<file path="src/rtl/fc_pkg.sv">
// fc_pkg: shared constants, FSM encodings and the
// requantise/saturate helper for the FC layer engine.
package fc_pkg;

  localparam int FC_DATA_WIDTH    = 8;
  localparam int FC_DATA_PER_WORD = 4;

  localparam logic [1:0] IDLE  = 2'd0;
  localparam logic [1:0] RUN   = 2'd1;
  localparam logic [1:0] DRAIN = 2'd2;
  localparam logic [1:0] DONE  = 2'd3;

  // Round half up, arithmetic shift, optional ReLU, clamp to int8.
  function automatic logic [7:0] requant(
    input logic signed [63:0] acc,
    input logic [3:0]         shift,
    input logic               relu
  );
    logic signed [63:0] v;
    v = acc;
    if (shift != 4'd0)
      v = v + (64'sd1 <<< (shift - 4'd1));
    v = v >>> shift;
    if (relu && v < 0)
      v = '0;
    if (v > 64'sd127)
      return 8'h7F;
    if (v < -64'sd128)
      return 8'h80;
    return v[7:0];
  endfunction

endpackage

</file>
<file path="src/rtl/fc_dot_unit.sv">
// fc_dot_unit: signed activation x weight products
// summed and registered one cycle after SRAM data.
module fc_dot_unit
  import fc_pkg::*;
#(
  parameter int DATA_WIDTH    = FC_DATA_WIDTH,
  parameter int DATA_PER_WORD = FC_DATA_PER_WORD,
  parameter int NUM_BANK      = 5,
  parameter int WEIGHT_WIDTH  = 4,
  parameter int WEIGHT_NUM    = 20,
  parameter int SUM_WIDTH     = 17
) (
  input  logic clk,
  input  logic srstn,
  input  logic [NUM_BANK*DATA_PER_WORD*DATA_WIDTH-1:0] act,
  input  logic [WEIGHT_NUM*WEIGHT_WIDTH-1:0] wgt,
  output logic signed [SUM_WIDTH-1:0] sum
);

  localparam int PW = DATA_WIDTH + WEIGHT_WIDTH;
  localparam int WW = DATA_PER_WORD * DATA_WIDTH;

  logic signed [DATA_WIDTH-1:0]   a;
  logic signed [WEIGHT_WIDTH-1:0] w;
  logic signed [PW-1:0]           p;
  logic signed [SUM_WIDTH-1:0]    tree;

  // Element j = bank*DATA_PER_WORD + byte, bank 0 and byte 0 in MSBs.
  always_comb begin
    a = '0;
    w = '0;
    p = '0;
    tree = '0;
    for (int b = 0; b < NUM_BANK; b++) begin
      for (int y = 0; y < DATA_PER_WORD; y++) begin
        a = act[(NUM_BANK-1-b)*WW
                + (DATA_PER_WORD-1-y)*DATA_WIDTH
                +: DATA_WIDTH];
        w = wgt[(WEIGHT_NUM-1-(b*DATA_PER_WORD+y))
                * WEIGHT_WIDTH +: WEIGHT_WIDTH];
        p = PW'(a) * PW'(w);
        tree = tree + SUM_WIDTH'(p);
      end
    end
  end

  always_ff @(posedge clk or negedge srstn) begin
    if (!srstn)
      sum <= '0;
    else
      sum <= tree;
  end

endmodule

</file>
<file path="src/rtl/fc_layer_engine.sv">
// fc_layer_engine: runtime-configured fully-connected layer,
// one activation word per cycle, int8 results byte-wise to banks.
module fc_layer_engine
  import fc_pkg::*;
#(
  parameter int DATA_WIDTH        = FC_DATA_WIDTH,
  parameter int DATA_PER_WORD     = FC_DATA_PER_WORD,
  parameter int NUM_BANK          = 5,
  parameter int WEIGHT_WIDTH      = 4,
  parameter int WEIGHT_NUM        = 20,
  parameter int WEIGHT_ADDR_WIDTH = 15,
  parameter int ACC_WIDTH         = 28
) (
  input  logic                               clk,
  input  logic                               srstn,
  input  logic                               start,
  input  logic [9:0]                         cfg_in_words,
  input  logic [9:0]                         cfg_out_num,
  input  logic [WEIGHT_ADDR_WIDTH-1:0]       cfg_weight_base,
  input  logic [3:0]                         cfg_shift,
  input  logic                               cfg_relu,
  output logic [9:0]                         act_raddr,
  input  logic [NUM_BANK*32-1:0]             act_rdata,
  output logic [WEIGHT_ADDR_WIDTH-1:0]       w_raddr,
  input  logic [WEIGHT_NUM*WEIGHT_WIDTH-1:0] w_rdata,
  output logic [NUM_BANK-1:0]                out_wsb,
  output logic [3:0]                         out_bytemask,
  output logic [9:0]                         out_waddr,
  output logic [7:0]                         out_wdata,
  output logic                               busy,
  output logic                               done
);

  localparam int SUM_WIDTH =
    DATA_WIDTH + WEIGHT_WIDTH + $clog2(WEIGHT_NUM);
  localparam int BW = (NUM_BANK > 1) ? $clog2(NUM_BANK) : 1;

  logic [1:0] state;
  logic [9:0] words, num, o_cnt;
  logic [3:0] shift;
  logic       relu;
  logic       v0, f0, l0, v1, f1, l1, v2, f2, l2, fin;
  logic signed [SUM_WIDTH-1:0] sum;
  logic signed [ACC_WIDTH-1:0] acc;
  logic [9:0]    n_cnt, wword;
  logic [1:0]    lane;
  logic [BW-1:0] bank;
  logic          wr_last, accept, last_k, last_o, zero;

  assign accept = start && (state == IDLE);
  assign last_k = act_raddr == words - 10'd1;
  assign last_o = o_cnt == num - 10'd1;
  assign zero   = (cfg_in_words == 10'd0) || (cfg_out_num == 10'd0);
  assign busy   = state != IDLE;
  assign done   = state == DONE;

  always_ff @(posedge clk or negedge srstn) begin
    if (!srstn) begin
      state     <= IDLE;
      words     <= '0;
      num       <= '0;
      shift     <= '0;
      relu      <= 1'b0;
      o_cnt     <= '0;
      act_raddr <= '0;
      w_raddr   <= '0;
      v0        <= 1'b0;
      f0        <= 1'b0;
      l0        <= 1'b0;
    end else begin
      unique case (state)
        IDLE: if (start) begin
          words     <= cfg_in_words;
          num       <= cfg_out_num;
          shift     <= cfg_shift;
          relu      <= cfg_relu;
          o_cnt     <= '0;
          act_raddr <= '0;
          w_raddr   <= cfg_weight_base;
          if (zero) begin
            state <= DONE;
          end else begin
            state <= RUN;
            v0    <= 1'b1;
            f0    <= 1'b1;
            l0    <= cfg_in_words == 10'd1;
          end
        end
        RUN: if (last_k && last_o) begin
          state <= DRAIN;
          v0    <= 1'b0;
        end else begin
          w_raddr <= w_raddr + WEIGHT_ADDR_WIDTH'(1);
          if (last_k) begin
            act_raddr <= '0;
            o_cnt     <= o_cnt + 10'd1;
            f0        <= 1'b1;
            l0        <= words == 10'd1;
          end else begin
            act_raddr <= act_raddr + 10'd1;
            f0        <= 1'b0;
            l0        <= act_raddr + 10'd2 == words;
          end
        end
        DRAIN: if (wr_last) state <= DONE;
        DONE:  state <= IDLE;
        default: state <= IDLE;
      endcase
    end
  end

  fc_dot_unit #(
    .DATA_WIDTH   (DATA_WIDTH),
    .DATA_PER_WORD(DATA_PER_WORD),
    .NUM_BANK     (NUM_BANK),
    .WEIGHT_WIDTH (WEIGHT_WIDTH),
    .WEIGHT_NUM   (WEIGHT_NUM),
    .SUM_WIDTH    (SUM_WIDTH)
  ) u_dot (
    .clk  (clk),
    .srstn(srstn),
    .act  (act_rdata),
    .wgt  (w_rdata),
    .sum  (sum)
  );

  // Tags follow the address through SRAM read and product stages.
  always_ff @(posedge clk or negedge srstn) begin
    if (!srstn) begin
      {v1, f1, l1, v2, f2, l2, fin} <= '0;
      acc <= '0;
    end else begin
      {v1, f1, l1} <= {v0, f0, l0};
      {v2, f2, l2} <= {v1, f1, l1};
      fin          <= v2 && l2;
      if (v2)
        acc <= f2 ? ACC_WIDTH'(sum) : acc + ACC_WIDTH'(sum);
    end
  end

  always_ff @(posedge clk or negedge srstn) begin
    if (!srstn) begin
      out_wsb      <= '1;
      out_bytemask <= 4'hF;
      out_waddr    <= '0;
      out_wdata    <= '0;
      wr_last      <= 1'b0;
      n_cnt        <= '0;
      wword        <= '0;
      lane         <= '0;
      bank         <= '0;
    end else begin
      out_wsb      <= '1;
      out_bytemask <= 4'hF;
      wr_last      <= 1'b0;
      if (accept) begin
        n_cnt <= '0;
        wword <= '0;
        lane  <= '0;
        bank  <= '0;
      end else if (fin) begin
        out_wsb      <= ~(NUM_BANK'(1) << bank);
        out_bytemask <= ~(4'b1000 >> lane);
        out_waddr    <= wword;
        out_wdata    <= requant(64'(acc), shift, relu);
        wr_last      <= n_cnt == num - 10'd1;
        n_cnt        <= n_cnt + 10'd1;
        lane         <= lane + 2'd1;
        if (lane == 2'd3) begin
          if (bank == BW'(NUM_BANK - 1)) begin
            bank  <= '0;
            wword <= wword + 10'd1;
          end else begin
            bank <= bank + BW'(1);
          end
        end
      end
    end
  end

endmodule
</file>
<file path="config.mk">
export PLATFORM = ihp-sg13g2
export DESIGN_NAME = fc_layer_engine
export DESIGN_NICKNAME = d
export VERILOG_FILES = /design/src/rtl/fc_pkg.sv /design/src/rtl/fc_dot_unit.sv /design/src/rtl/fc_layer_engine.sv
export SDC_FILE = /design/constraint.sdc
export NUM_CORES = 2
export LEC_CHECK = 0
export BUFFER_PORTS_ARGS = -buffer_cell sg13g2_buf_2
export CAP_MARGIN = 20
export CORE_ASPECT_RATIO = 0.8
export CORE_MARGIN = 20
export CORE_UTILIZATION = 42
export DETAILED_ROUTE_END_ITERATION = 10
export PLACE_DENSITY = 0.6
export RECOVER_POWER = 50
export SETUP_SLACK_MARGIN = 0.02
export SYNTH_ARGS = -nofsm -noshare
export SYNTH_HDL_FRONTEND = slang
export SYNTH_SLANG_ARGS = --single-unit
</file>
<file path="constraint.sdc">
create_clock -name clk -period 13 [get_ports clk]
set_input_delay 2.6 -clock clk [delete_from_list [all_inputs] [get_ports clk]]
set_output_delay 2.6 -clock clk [all_outputs]
set_load 0.01 [all_outputs]
</file>
==> impl_results.md <==
- Synthesized area per cell: approximately 11 um^2
- Drt via density: between 6 and 7
- Wire per inst: 27.7 um
- Syn Nets: 8979
- CP Class: input port to flop
- Reg2reg start: acc[0]
- Remaining antenna violation count: 0
- Worst path most repeated cell: xnor2_1
- FILL cells: 14300
- Post-synthesis cell count: 8696
- R2R setup slack: 7.62 ns
- Seq cells post-synth: 170
- Via count: 53100
- Slew Viols, Final: 0
- Fraction of the mapped netlist area in compound gates: between 20% and 30%
- Hold Path End: v2
- Setup crit end kind: flop
- Fin crit share: 72.4%
- Skew-Pair Late Insertion Delay: 0.31 ns
- IO Port Bufs: 336
- Number of library cell types mapped by synthesis: 36
- Final HPWL DP: 199000 um
- Routed wire length: between 200000 and 250000 um
- CP startpoint: w_rdata[74]
- Most common cell after layout, fill and taps aside: xnor2_1
- Hold WC Path Type: flop to flop
- Syn. warnings: 1
- Fin Setup TNS: 0 ns
- Main combinational cell family by area after synthesis: simple AND/OR/NAND/NOR gates
- Crit path DAT: 9.58 ns
- Core footprint: 218000 um^2
- Crit-path slowest cell: xnor2_1
- Post-synthesis sequential area ratio: 8.99%
- # nets final: 8553
- Post-Place Cells: 8219
- Worst r2r path cells: 36
- Clk root buf: buf_16
- CTS buffer count: 49
- FF-to-FF End: acc[27]
- CTS hold repair buffers: 0
- RSZ-0062 raised after global routing: false
- Failing checks: fanout limit
- Row count: 110
- DRT iter0 DRCs: between 2000 and 3000
- Worst Skew: 0.0276 ns
- First-pass GRT wire length: 346000 um
- Req. time, crit path: 13.16 ns
- Slew @ Worst Pin: ~0.65 ns
- Initial Util: 42.5%
- Share of cells above drive strength 1: roughly 4.6%
- Final Hold Viols: 0
- Most frequent cells in the layout: 1274 x xnor2_1, 1223 x nand2_1, 940 x o21ai_1
- IO Pins: 337
- Setup violators final: 0
- WHS Path Cells: 0
- Routed wl Metal4: 8810 um
- TritonCTS clock tree: built
- Total global-route track usage: 11.0%
- Max-fanout violation count: 1
- Leading register cell type out of synthesis: dfrbpq_1
- Clk buf depth: 3
- # Taps: 0
- Vias in the first global route: 51200
- Setup bufs post-CTS: 0
- H-Tree Depth: 5
- Multi-input logic area: 73400 um^2
- GPL Wtd Cong: 0.518
- CP startpoint kind: input port
- Status: complete, but fails checks
- XOR/XNOR Fraction of Synth Area: a little over a quarter
- Gr ovfl total: 0
- Fmax: 106 MHz
- Die Footprint: approximately 260000 um^2
- Initial antenna violation count: 2
- Synth-to-Final Area Change: -1.79%
- Cell Area, Synth: roughly 93000 um^2
- Metal2 wire length: 109000 um
- Clock net sink count: between 150 and 200
- Die H: 460 um
- Design area: 91000 um^2
- Mux cell area share after synthesis: 2.25%
- Slew headroom: 74.1%
- Die width: approximately 570 um
- Resized cells post-CTS: 0
- CP max stage delay: between 0.3 and 0.4 ns
- Largest net degree at the start of global routing: 17
- Final min period: 9.41 ns
- Post-Layout Cell Count: 8278
- Wire length on Metal3: 112000 um
- Drt pass-1 iters: 5
- # DRC: 0
- Post-synthesis simple-gate area fraction: 29.9%
- Sequential Area: 8330 um^2
- Max-cap violation count: 0
- Reg clk slew, reported paths: 0.02 ns
- Worst Path Max Fanout: 8
- Antenna cells: 0
- DP Area: slightly below 90000 um^2
- Hold path start: v1
[how the worst max path moves through the flow]
stage | to | slack [ns] | cells past startpoint
floorplan | u_dot.sum[15] | 4.60 | 58
global placement | u_dot.sum[15] | 3.73 | 41
detailed placement | u_dot.sum[15] | 3.50 | 41
CTS | u_dot.sum[15] | 3.79 | 41
global route | u_dot.sum[15] | 3.21 | 41
finish | u_dot.sum[15] | 3.59 | 41
[worst max-delay path, delay by kind of cell]
family / cells / cell delay [ns]
multiplexers: 1 / 0.14
buffers and inverters: 6 / 0.86
AO/OA/AOI/OAI: 8 / 1.07
AND/OR/NAND/NOR: 12 / 2.14
XOR/XNOR: 14 / 2.80
[cell usage after synthesis (all sizes together) (154+ instances only)]
cell    instances  share of area [%]
xnor2        1274                 20
nand2        1231                9.7
buf          1134                 10
o21ai         940                9.2
nor2          691                5.4
a21oi         595                5.9
xor2          418                6.5
inv           309                1.8
nand2b        259                2.5
and2          227                2.2
nand3         188                1.8
a21o          176                2.4
dfrbpq        170                9.0
nor3          169                1.7
a22oi         154                1.8
[through the flow]
| step | setup WS (ns) | utilization, % | hold slack, ns |
|---|---|---|---|
| global placement | 3.73 | 40.7 | 0.185 |
| detailed placement | 3.50 | 40.7 | 0.185 |
| finish | 3.59 | 41.7 | 0.191 |
| CTS | 3.79 | 41.7 | 0.191 |
| floorplan | 4.60 | - | 0.184 |
| global route | 3.21 | 41.7 | 0.193 |
[state kept, by name, summed over array words and instances, names as in the netlist, 2 cells and up]
signal,count
u_dot.sum,17
state,2
shift,4
acc,28
o_cnt,10
act_raddr,10
out_wdata,8
words,10
lane,2
wword,10
out_wsb,5
w_raddr,15
num,10
bank,3
out_waddr,10
out_bytemask,4
n_cnt,10
[kinds of logic after synthesis]
kind of cell	after synthesis
AOI/OAI and AO/OA	1945
and+or+nand+nor	3331
muxes	115
buffers and inverters	1443
xor gates and xnor gates	1692
DFF	170
[area by class of cell]
type,count,area share (%)
clock buffer,49,2.44
inverter,309,1.85
clock inverter,10,0.0598
sequential,170,9.15
timing repair buffer,657,5.83
multi-input combinational,7083,80.7
[routing by layer]
metal   part of all wire (%)  vias to the layer above  track usage [%]
Metal1                     -                    27300                -
Metal2                    47                    24400             24.3
Metal3                    49                     1464             19.7
Metal4                   3.8                       21            0.276
Metal5                 0.095                        -                0
Power is not shown: default switching activity piles up to over one toggle a cycle in this logic, so the estimate is an artifact.
